==> config.mk <==
export PLATFORM = ihp-sg13g2
export DESIGN_NAME = pool_out_fifo_flat
export DESIGN_NICKNAME = d
export VERILOG_FILES = /design/src/rtl/pool_out_fifo_if.sv /design/src/rtl/pool_out_fifo.sv /design/src/flat_wrapper.sv
export SDC_FILE = /design/constraint.sdc
export NUM_CORES = 1
export LEC_CHECK = 0
export BUFFER_PORTS_ARGS = -buffer_cell sg13g2_buf_2
export CAP_MARGIN = 25
export CORE_UTILIZATION = 35
export DETAILED_ROUTE_END_ITERATION = 8
export PLACE_DENSITY = 0.5
export SLEW_MARGIN = 10
export SYNTH_ARGS = -nofsm -noshare
export SYNTH_HDL_FRONTEND = slang
export SYNTH_SLANG_ARGS = --single-unit
==> constraint.sdc <==
create_clock -name CLK -period 2.1 [get_ports CLK]
set_clock_uncertainty 0.2 [all_clocks]
set_input_delay 0.315 -clock CLK [delete_from_list [all_inputs] [get_ports CLK]]
set_output_delay 0.315 -clock CLK [all_outputs]
set_load 0.03 [all_outputs]
==> src/rtl/pool_out_fifo_if.sv <==
// Pixel stream bundle between the max-pool stage, the output FIFO and the next layer.
// Master side drives the write strobe/data and the read request.
// Slave side (the FIFO) returns read data, status flags and frame markers.
interface pool_out_fifo_if #(
  parameter int Datawidth = 16,
  parameter int Addr_W    = 4
);
  logic [Datawidth-1:0] In;
  logic                 Valid_IN;
  logic                 Rd_EN;
  logic [Datawidth-1:0] Out;
  logic                 Valid_OUT;
  logic                 Full;
  logic                 Empty;
  logic [Addr_W:0]      Count;
  logic                 Frame_Done;
  logic                 Overflow;

  modport master (
    output In, Valid_IN, Rd_EN,
    input  Out, Valid_OUT, Full, Empty, Count, Frame_Done, Overflow
  );

  modport slave (
    input  In, Valid_IN, Rd_EN,
    output Out, Valid_OUT, Full, Empty, Count, Frame_Done, Overflow
  );
endinterface

==> src/rtl/pool_out_fifo.sv <==
// Collects pooled pixels into a FIFO, releases them on Rd_EN and flags frame completion.
// Read latency 1 cycle (Out/Valid_OUT registered); Frame_Done one cycle after the last write.
// No input backpressure: writes arriving while full are dropped and latch Overflow.
module pool_out_fifo #(
  parameter int Datawidth  = 16,
  parameter int Depth      = 16,
  parameter int Addr_W     = 4,
  parameter int Frame_Size = 4
) (
  input logic           CLK,
  input logic           CLR,
  pool_out_fifo_if.slave bus
);

  localparam logic [Addr_W:0] FULL_CNT = (Addr_W+1)'(Depth);
  localparam int              FC_W     = (Frame_Size > 1) ? $clog2(Frame_Size) : 1;
  localparam logic [FC_W-1:0] FC_LAST  = FC_W'(Frame_Size - 1);

  logic [Datawidth-1:0] mem [Depth];
  logic [Addr_W-1:0]    wptr, rptr;
  logic [Addr_W:0]      cnt, cnt_nxt;
  logic                 full_q, empty_q, ovf_q, fd_q, vld_q;
  logic [Datawidth-1:0] out_q;
  logic [FC_W-1:0]      fcnt;
  logic                 wr_ok, rd_ok;

  // A read frees a slot in the same cycle, so a full FIFO still accepts a concurrent write.
  assign rd_ok = bus.Rd_EN & ~empty_q;
  assign wr_ok = bus.Valid_IN & (~full_q | rd_ok);

  // Next occupancy; drives the registered Full/Empty so they track Count exactly.
  always_comb begin
    cnt_nxt = cnt;
    case ({wr_ok, rd_ok})
      2'b10:   cnt_nxt = cnt + 1'b1;
      2'b01:   cnt_nxt = cnt - 1'b1;
      default: cnt_nxt = cnt;
    endcase
  end

  // Storage array; contents are don't-care after reset so it carries no reset.
  always_ff @(posedge CLK) begin
    if (wr_ok) mem[wptr] <= bus.In;
  end

  // Pointers, occupancy and status flags.
  always_ff @(posedge CLK or posedge CLR) begin
    if (CLR) begin
      wptr    <= '0;
      rptr    <= '0;
      cnt     <= '0;
      full_q  <= 1'b0;
      empty_q <= 1'b1;
      ovf_q   <= 1'b0;
    end else begin
      if (wr_ok) wptr <= wptr + 1'b1;
      if (rd_ok) rptr <= rptr + 1'b1;
      cnt     <= cnt_nxt;
      full_q  <= (cnt_nxt == FULL_CNT);
      empty_q <= (cnt_nxt == '0);
      if (bus.Valid_IN & ~wr_ok) ovf_q <= 1'b1;
    end
  end

  // Registered read port: Out holds its last value between reads.
  always_ff @(posedge CLK or posedge CLR) begin
    if (CLR) begin
      out_q <= '0;
      vld_q <= 1'b0;
    end else begin
      vld_q <= rd_ok;
      if (rd_ok) out_q <= mem[rptr];
    end
  end

  // Frame counter advances on every strobe, dropped or not, to stay aligned with the pool stage.
  always_ff @(posedge CLK or posedge CLR) begin
    if (CLR) begin
      fcnt <= '0;
      fd_q <= 1'b0;
    end else begin
      fd_q <= 1'b0;
      if (bus.Valid_IN) begin
        if (fcnt == FC_LAST) begin
          fcnt <= '0;
          fd_q <= 1'b1;
        end else begin
          fcnt <= fcnt + 1'b1;
        end
      end
    end
  end

  assign bus.Out        = out_q;
  assign bus.Valid_OUT  = vld_q;
  assign bus.Full       = full_q;
  assign bus.Empty      = empty_q;
  assign bus.Count      = cnt;
  assign bus.Frame_Done = fd_q;
  assign bus.Overflow   = ovf_q;

endmodule
==> src/flat_wrapper.sv <==
// flat-port wrapper written by rule: the top's interface ports become plain ports
module pool_out_fifo_flat 
#(
  parameter int Datawidth  = 16,
  parameter int Depth      = 16,
  parameter int Addr_W     = 4,
  parameter int Frame_Size = 4
)
  (CLK, CLR, bus_In, bus_Valid_IN, bus_Rd_EN, bus_Out, bus_Valid_OUT, bus_Full, bus_Empty, bus_Count, bus_Frame_Done, bus_Overflow);
  pool_out_fifo_if #(.Datawidth(Datawidth), .Addr_W(Addr_W)) bus_i ();
  input logic CLK;
  input logic CLR;
  input wire logic [$bits(bus_i.In)-1:0] bus_In;
  input wire logic [$bits(bus_i.Valid_IN)-1:0] bus_Valid_IN;
  input wire logic [$bits(bus_i.Rd_EN)-1:0] bus_Rd_EN;
  output wire logic [$bits(bus_i.Out)-1:0] bus_Out;
  output wire logic [$bits(bus_i.Valid_OUT)-1:0] bus_Valid_OUT;
  output wire logic [$bits(bus_i.Full)-1:0] bus_Full;
  output wire logic [$bits(bus_i.Empty)-1:0] bus_Empty;
  output wire logic [$bits(bus_i.Count)-1:0] bus_Count;
  output wire logic [$bits(bus_i.Frame_Done)-1:0] bus_Frame_Done;
  output wire logic [$bits(bus_i.Overflow)-1:0] bus_Overflow;
  assign bus_i.In = bus_In;
  assign bus_i.Valid_IN = bus_Valid_IN;
  assign bus_i.Rd_EN = bus_Rd_EN;
  assign bus_Out = bus_i.Out;
  assign bus_Valid_OUT = bus_i.Valid_OUT;
  assign bus_Full = bus_i.Full;
  assign bus_Empty = bus_i.Empty;
  assign bus_Count = bus_i.Count;
  assign bus_Frame_Done = bus_i.Frame_Done;
  assign bus_Overflow = bus_i.Overflow;
  pool_out_fifo #(.Datawidth(Datawidth), .Depth(Depth), .Addr_W(Addr_W), .Frame_Size(Frame_Size)) u_core (.CLK(CLK), .CLR(CLR), .bus(bus_i));
endmodule
==> impl_metrics.py, run 1 <==
metrics = {
    "floorplan": {
        "fp.dieH_um": 300.5,
        "dieWidth_um": 300.5,
        "pin_count": 46,
        "core-area_sq_mm": 0.06911,
        "row_count": 69,
        "die_area_sq_mm": 0.09031,
        "start_util_pct": 35.71,
        "taps": 0,
    },
    "clock_network": {
        "post-cts-setup-buffer-count": 0,
        "cts_sinks": 292,
        "cts_tree": "built",
        "clkTransAtPathRegs_ns": 0.03,
        "htree_num_levels": 3,
        "clk_latency_ns": 0.31,
        "cts_buffer_depth": 3,
        "root_buffer": "buf_8",
        "cts_buffers": 46,
    },
    "yosys": {
        "synth_comb_area_leader": "multiplexers",
        "synth_compound_area_share_pct": 3.461,
        "yosys_register_bits": 292,
        "synth.area.mux_share_pct": 29.17,
        "synth_area_sq_mm": 0.02468,
        "netlist_instances": 960,
        "yosys_warnings": 1,
        "synth.avg_cell_area_sq_um": 25.70,
        "synthXorXnorAreaFrac_pct": 0.8235,
        "synth_cell_type_count": 29,
        "ys_seq_area_share_pct": 57.97,
        "yosys.area_share.simple_pct": 3.316,
    },
    "finish": {
        "final_cell_mix": "319 x mux2_1, 292 x dfrbpq_1, 256 x tiehi",
        "syn_to_final_growth_pct": 17.29,
        "fin_util_pct": 41.88,
        "insertedDiodeCount": 0,
        "instances_no_fill": 1345,
        "fin_nets": 1363,
        "mostFrequentLayoutCell": "mux2_1",
        "drive_gt1_share_pct": 10.33,
    },
    "placed_design": {
        "gp_congestion": 0.4641,
        "dp.cells": 1288,
        "io_buffers": 45,
        "dpl.hpwl_mm": 33.79,
    },
    "grt": {
        "grt_overflow": 0,
        "antenna_found_initial": 0,
        "grt_pass1_vias": 8627,
        "grt_usage_pct": 6.685,
        "grt_max_degree": 9,
        "grt_pass1_wl_mm": 67.59,
    },
    "route": {
        "viasPerCell": 5.831,
        "drt_iter0_drc": 378,
        "drc_errors": 0,
        "wl_mm": 46.11,
        "vias": 7843,
        "routedWlPerCell_um": 34.28,
        "dr.pass1.iters": 4,
        "drtAntennaViolNets": 0,
    },
    "worst_setup_path": {
        "end_kind": "flop",
        "worstSetupStartpointType": "input pin",
        "critPathMaxStageDelay_ns": 0.34,
        "crit_buf_inv": 4,
        "arrival_ns": 1.95,
        "worstSetupPathType": "in -> reg",
        "crit_required_ns": 2.09,
        "r2r_cells": 6,
        "reg2reg_from": "u_core.bus.Empty",
        "critPathTopFamily": "buffers and inverters",
        "cp_max_fo": 8,
        "crit_slowest_cell": "dlygate4sd3_1",
        "cp_cell_sequence": "dlygate4sd3_1 > buf_2 > inv_1 > a21oi_2 > and3_1 > nand3_1 > buf_1 > mux2_1",
        "r2r-end": "u_core.mem[3][9]",
        "r2r_setup_slack_ns": 0.28,
    },
    "sta": {
        "finalCritPeriodShare_pct": 93.32,
        "finalCriticalPeriod_ns": 1.960,
        "slew-limit-headroom_pct": 82.40,
        "worstMarginPinSlew_ns": 0.4412,
        "finalSetupTns_ns": 0,
        "drv_slew": 0,
        "drv_fanout": 0,
        "rsz0062_at_grt": "false",
        "setup_viol": 0,
        "max_freq_mhz": 510.3,
        "hold_viol": 0,
    },
    "power": {
        "leakagePower_nw": 2705,
        "p_total_w": 0.02287,
        "peakVddDrop_v": 0.008358,
        "power.density_mw_per_mm2": 790.2,
    },
    "job": {
        "drv_cap": 0,
    },
    "worst_hold_path": {
        "hold_class": "in -> reg",
        "worstHoldEndpoint": "u_core.mem[9][10]",
        "whs_path_depth": 2,
        "min-delay-start": "bus_In[10]",
    },
    "outcome": {
        "outcome": "finished clean",
    },
}
layer usage:
| metal | routed length, um | vias up | track usage (%) | share of wire, % |
|---|---|---|---|---|
| Metal3 | 21390 | 48 | 11.33 | 46 |
| Metal1 | - | 4214 | - | - |
| Metal5 | 0 | - | 0 | 0 |
| Metal4 | 556 | 0 | 0 | 1.2 |
| Metal2 | 24160 | 3581 | 15.79 | 52 |
where the power goes:
part / switching (W) / total, W / internal, W
combinational: 0.00248 / 0.00593 / 0.00345
clock: 0.00167 / 0.00474 / 0.00308
sequential: 0.000977 / 0.0122 / 0.0112
registers in the layout, indices dropped and copies added, names as in the netlist:
signal                 cells
u_core.mem               256
u_core.bus.Frame_Done      1
u_core.bus.Count           5
u_core.fcnt                2
u_core.bus.Full            1
u_core.bus.Valid_OUT       1
u_core.bus.Empty           1
u_core.bus.Overflow        1
u_core.bus.Out            16
u_core.rptr                4
u_core.wptr                4
how the worst max path moves through the flow:
stage	from	to	slack, ns	cells after the start
after global placement	bus_Rd_EN	u_core.mem[10][5]	0.06	7
after detailed placement	bus_Rd_EN	u_core.mem[10][15]	0.06	7
after floorplan	bus_Rd_EN	u_core.mem[11][10]	0.50	9
final	bus_Valid_IN	u_core.mem[3][9]	0.14	8
after global routing	bus_Valid_IN	u_core.mem[9][2]	0.05	9
after CTS	bus_Valid_IN	u_core.mem[10][15]	0.1	8
cell type report:
| class | instances | area (sq um) |
|---|---|---|
| multi-input combinational | 551 | 9074 |
| fill | 4011 | 40170 |
| inverter | 9 | 48.99 |
| sequential | 292 | 14300 |
| tie | 256 | 1858 |
| timing repair buffer | 187 | 1618 |
| clock inverter | 1 | 10.89 |
| clock buffer | 49 | 2027 |
metrics by stage:
step | worst slack [ns] | hold slack (ns) | cell area (sq um)
after floorplan | 0.4998 | 0.05894 | 26530
after global placement | 0.06494 | 0.07232 | 26790
after detailed placement | 0.05507 | 0.07409 | 26790
after CTS | 0.09979 | 0.008634 | 28920
after global routing | 0.04550 | 0.002378 | 28940
final | 0.1403 | 0.03224 | 28940
cells by family (layout without fill, tap and decap cells):
logic type	after synthesis	after routing
mux	356	356
flops	292	292
buf+inv	116	246
compound gates	91	91
simple gates	90	90
xor+xnor	14	14
other cells	1	256
repair_timing:
item                                   CTS  global route
gates resized for setup                  0             1
endpoints found under the hold margin    8             1
hold buffers                             6             1
setup endpoints to repair                0             4
Yosys cell counts:
master | number | area (sq um)
buf_16 | 4 | 181.4
or3_1 | 2 | 25.40
mux2_1 | 319 | 5788
nor2_1 | 19 | 137.9
nand4_1 | 3 | 32.66
xor2_1 | 4 | 58.06
nor3_2 | 4 | 65.32
a21oi_1 | 28 | 254.0
nand3_1 | 11 | 99.79
dfrbpq_1 | 292 | 14300
a22oi_1 | 13 | 141.0
a21oi_2 | 1 | 14.52
buf_2 | 16 | 145.2
buf_4 | 12 | 174.2
or2_1 | 2 | 18.14
nand2_1 | 14 | 101.6
and3_1 | 5 | 63.50
nand2_2 | 1 | 10.89
o21ai_1 | 49 | 444.5
buf_8 | 12 | 283.0
tiehi | 1 | 7.258
xnor2_1 | 10 | 145.2
nor3_1 | 3 | 27.22
buf_1 | 63 | 457.2
and2_1 | 3 | 27.22
inv_1 | 9 | 48.99
nor2b_1 | 1 | 9.072
mux4_1 | 37 | 1410
nand2b_1 | 22 | 199.6
Power figures use the tool's default switching activity.
==> run 2: changes to the inputs <==
- clock period: 2.1 -> 1.9 ns (I/O delays scaled with it)
==> impl_metrics.py, run 2 (synthesis gave the netlist of run 1 again) <==
metrics = {
    "floorplan": {
        "fp.dieH_um": 300.5,
        "taps": 0,
        "core-area_sq_mm": 0.06911,
        "die_area_sq_mm": 0.09031,
        "pin_count": 46,
        "row_count": 69,
        "start_util_pct": 35.71,
        "dieWidth_um": 300.5,
    },
    "worst_setup_path": {
        "cp_common_cell": "buf_1",
        "crit_buf_inv": 2,
        "cp_cell_sequence": "nand2_2 > a21oi_2 > buf_1 > nand2_1 > nor3_1 > buf_1 > mux2_1",
        "end_kind": "flop",
        "crit_slowest_cell": "buf_1",
        "worstSetupStartpointType": "flop",
        "critPathTopFamily": "buffers and inverters",
        "crit_required_ns": 1.90,
        "r2r_cells": 7,
        "cp_max_fo": 5,
        "worstSetupPathType": "reg -> reg",
        "arrival_ns": 1.72,
        "critPathMaxStageDelay_ns": 0.26,
        "cp.depth": 7,
    },
    "power": {
        "power.density_mw_per_mm2": 871.5,
        "p_int_w": 0.01972,
        "clkPwrFrac_pct": 20.6,
        "pwr-share-comb_pct": 26.3,
        "peakVddDrop_v": 0.006842,
        "leakagePower_nw": 2706,
        "swShare_pct": 22.34,
        "seq_power_share_pct": 53.1,
        "switchingPower_w": 0.005674,
    },
    "clock_network": {
        "cts_buffers": 46,
        "holdBufCountCts": 7,
        "cts_tree": "built",
        "clkTransAtPathRegs_ns": 0.03,
        "cts_sinks": 292,
        "cts_resized": 0,
        "clk_latency_ns": 0.31,
        "cts_buffer_depth": 3,
        "post-cts-setup-buffer-count": 0,
        "root_buffer": "buf_8",
        "htree_num_levels": 3,
    },
    "finish": {
        "mostFrequentLayoutCell": "mux2_1",
        "fin_nets": 1365,
        "syn_to_final_growth_pct": 18.09,
        "final_cell_mix": "319 x mux2_1, 292 x dfrbpq_1, 256 x tiehi",
        "largest_reg_flops": 256,
        "drive_gt1_share_pct": 11.43,
        "finalInstanceArea_sq_mm": 0.02914,
        "regMostFlops": "u_core.mem",
        "insertedDiodeCount": 0,
        "fin_util_pct": 42.17,
    },
    "worst_hold_path": {
        "hold_class": "in -> reg",
        "whs_path_depth": 2,
    },
    "sta": {
        "setup_viol": 0,
        "drv_slew": 0,
        "drv_fanout": 0,
        "finalCritPeriodShare_pct": 90.61,
        "slew-limit-headroom_pct": 82.46,
        "max_freq_mhz": 580.8,
        "rsz0062_at_grt": "false",
        "worstMarginPinSlew_ns": 0.4397,
        "final.setup.worst_slack_ns": 0.1783,
        "finalSetupTns_ns": 0,
        "hold_viol": 0,
        "finalCriticalPeriod_ns": 1.722,
    },
    "route": {
        "vias": 7835,
        "wl_metal2_mm": 23.48,
        "wl_mm": 45.01,
        "wl_metal3_mm": 21.18,
        "drtAntennaViolNets": 0,
        "wl_metal4_um": 333,
        "viasPerCell": 5.817,
        "routedWlPerCell_um": 33.42,
        "dr.pass1.iters": 4,
        "drc_errors": 0,
        "drt_iter0_drc": 248,
    },
    "grt": {
        "grt_usage_pct": 6.545,
        "grt_max_degree": 9,
        "grt_overflow": 0,
        "grt_pass1_vias": 8684,
        "grt_pass1_wl_mm": 66.22,
        "antenna_found_initial": 0,
    },
    "placed_design": {
        "io_buffers": 45,
        "place_area_sq_mm": 0.02697,
        "gp_congestion": 0.4583,
        "dpl.hpwl_mm": 33.71,
        "preCtsSetupSlack_ns": 0.009356,
    },
    "outcome": {
        "outcome": "finished clean",
    },
    "job": {
        "drv_cap": 0,
    },
}
[run 2: power by group through the flow]
stage / sequential, W / clock (W) / combinational (W)
after floorplan: 0.0133 / 0 / 0.00516
after global placement: 0.0136 / 0 / 0.00669
after detailed placement: 0.0136 / 0 / 0.00673
after CTS: 0.0135 / 0.00532 / 0.00677
after global routing: 0.0137 / 0.00555 / 0.00724
final: 0.0135 / 0.00524 / 0.00667
[run 2: stage by stage]
stage               hold WS [ns]  instances  total power, W
CTS                     0.003009       1346         0.02562
global placement         0.07151       1289         0.02028
finish                   0.03151       1347         0.02539
detailed placement       0.07557       1289         0.02032
floorplan                0.05894       1215         0.01845
global route            0.006402       1347         0.02654
[run 2: routing by layer]
layer	vias to the layer above	share of wire, %	track usage (%)
Metal2	3574	52	15.06
Metal5	-	0.053	0
Metal3	45	47	11.42
Metal1	4214	-	-
Metal4	2	0.74	0
[run 2: worst paths after layout]
check	from	to	slack (ns)
min in group asynchronous	CLR	u_core.bus.Frame_Done	0.11
worst max-delay path	u_core.bus.Empty	u_core.mem[9][13]	0.18
worst min-delay path	bus_In[8]	u_core.mem[0][8]	0.03
worst min register to register	u_core.bus.Overflow	u_core.bus.Overflow	0.08
worst max register to register	u_core.bus.Empty	u_core.mem[9][13]	0.18
max in group asynchronous	CLR	u_core.bus.Out[10]	0.93
[run 2: area by class of cell]
type                    instances  area [sq um]
repair buffers                189          1816
fillers                      3971         39970
tie cells                     256          1858
flip-flops and latches        292         14300
clock buffers                  49          2027
inverters                       9         48.99
clock inverters                 1         10.89
multi-input cells             551          9074
==> run 3: changes to the inputs <==
- CORE_UTILIZATION: 35 -> 50
- PLACE_DENSITY: 0.5 -> 0.68
==> impl_metrics.py, run 3 (synthesis gave the netlist of run 1 again) <==
metrics = {
    "worst_setup_path": {
        "arrival_ns": 1.66,
        "worstSetupStartpointType": "flop",
        "crit_slowest_cell": "nor3_2",
        "worstSetupPathType": "reg -> reg",
        "cp_cell_sequence": "nand2_2 > a21oi_2 > nand3_1 > nor3_2 > buf_8 > mux2_1",
        "end_kind": "flop",
        "critPathMaxStageDelay_ns": 0.29,
        "crit_required_ns": 1.89,
        "r2r_cells": 6,
        "cp_max_fo": 8,
    },
    "sta": {
        "hold_viol": 0,
        "finalSetupTns_ns": 0,
        "slew-limit-headroom_pct": 86.06,
        "max_freq_mhz": 597.0,
        "timing.hold.ws_ns": 0.02426,
        "setup_viol": 0,
        "drv_slew": 0,
        "drv_fanout": 0,
        "rsz0062_at_grt": "false",
        "finalCriticalPeriod_ns": 1.675,
        "worstMarginPinSlew_ns": 0.3496,
        "finalCritPeriodShare_pct": 88.16,
    },
    "floorplan": {
        "pin_count": 46,
        "dieWidth_um": 257.2,
        "core-area_sq_mm": 0.04862,
        "start_util_pct": 50.75,
        "taps": 0,
        "row_count": 58,
        "die_area_sq_mm": 0.06613,
        "fp.dieH_um": 257.2,
    },
    "finish": {
        "drive_gt1_share_pct": 10.12,
        "regMostFlops": "u_core.mem",
        "mostFrequentLayoutCell": "mux2_1",
        "instances_no_fill": 1354,
        "insertedDiodeCount": 0,
        "largest_reg_flops": 256,
        "fin_util_pct": 59.88,
        "final_cell_mix": "319 x mux2_1, 292 x dfrbpq_1, 256 x tiehi",
        "syn_to_final_growth_pct": 17.99,
        "fin_nets": 1372,
    },
    "job": {
        "drv_cap": 0,
    },
    "clock_network": {
        "htree_num_levels": 3,
        "cts_tree": "built",
        "root_buffer": "buf_8",
        "clk_latency_ns": 0.31,
        "cts_buffers": 46,
        "cts_buffer_depth": 3,
        "cts_resized": 0,
        "cts_sinks": 292,
        "clkTransAtPathRegs_ns": 0.03,
    },
    "route": {
        "viasPerCell": 5.853,
        "wl_mm": 41.60,
        "drc_errors": 0,
        "drtAntennaViolNets": 0,
        "drt_iter0_drc": 377,
        "routedWlPerCell_um": 30.72,
        "dr.pass1.iters": 4,
        "vias": 7925,
    },
    "placed_design": {
        "dp.cells": 1294,
        "dpl.hpwl_mm": 31.21,
        "gp_congestion": 0.4817,
        "io_buffers": 45,
    },
    "grt": {
        "grt_usage_pct": 8.384,
        "grt_pass1_vias": 8799,
        "antenna_found_initial": 0,
        "grt_overflow": 0,
        "grt_pass1_wl_mm": 63.65,
        "grt_max_degree": 9,
    },
    "worst_hold_path": {
        "whs_path_depth": 2,
        "hold_class": "in -> reg",
    },
    "power": {
        "power.density_mw_per_mm2": 867.6,
        "peakVddDrop_v": 0.01232,
        "p_total_w": 0.02526,
        "leakagePower_nw": 1437,
    },
    "outcome": {
        "outcome": "finished clean",
    },
}
## run 3: cell count changes in the layout (fill, tap and decap cells not counted), sizes merged
| cell | delta |
|---|---|
| buf | +5 |
| dlygate4sd3 | +2 |
## run 3: layer usage
metal,vias to the layer above,GRT usage (%),wire [um]
Metal2,3620,19.93,22100
Metal5,-,0,2
Metal4,2,0,398
Metal3,67,14.12,19100
Metal1,4236,-,-
## run 3: report_power, final
group	total, W	switching, W	internal (W)
Clock	0.00518	0.00178	0.00340
Combinational	0.00657	0.00269	0.00388
Sequential	0.0135	0.00110	0.0124
## run 3: path summary, 6_finish.rpt
path	slack [ns]	startpoint	end
setup / recovery	0.22	u_core.bus.Empty	u_core.mem[7][4]
hold / removal	0.02	bus_In[9]	u_core.mem[3][9]
setup reg to reg	0.22	u_core.bus.Empty	u_core.mem[7][4]
hold reg to reg	0.08	u_core.fcnt[1]	u_core.fcnt[1]
max in group asynchronous	0.94	CLR	u_core.bus.Out[8]
min in group asynchronous	0.14	CLR	u_core.fcnt[1]
## run 3: critical path: cells and delay by family, from the launching register on
family                 cells  cell delay, ns
AO/OA/AOI/OAI              1            0.18
flip-flops                 1            0.20
multiplexers               1            0.16
buffers and inverters      1            0.17
AND/OR/NAND/NOR            3            0.64
## run 3: cell type report
class | instances | area (sq um)
tie | 256 | 1858
timing repair buffer | 196 | 1791
fill | 2320 | 19500
clock inverter | 1 | 10.89
clock buffer | 49 | 2027
sequential | 292 | 14300
inverter | 9 | 48.99
multi-input combinational | 551 | 9074
## run 3: metrics by stage
| step | cell area [sq um] | worst slack, ns |
|---|---|---|
| 2_1_floorplan | 26530 | 0.3298 |
| 3_3_place_gp | 26910 | 0.08176 |
| 3_5_place_dp | 26910 | 0.05992 |
| 4_1_cts | 29100 | 0.1994 |
| 5_1_grt | 29110 | 0.08732 |
| 6_report | 29110 | 0.2250 |
## run 3: timing repair
| action | in CTS | in global routing |
|---|---|---|
| setup buffers | 0 | 0 |
| endpoints found under the hold margin | 17 | 1 |
| hold buffers | 9 | 1 |
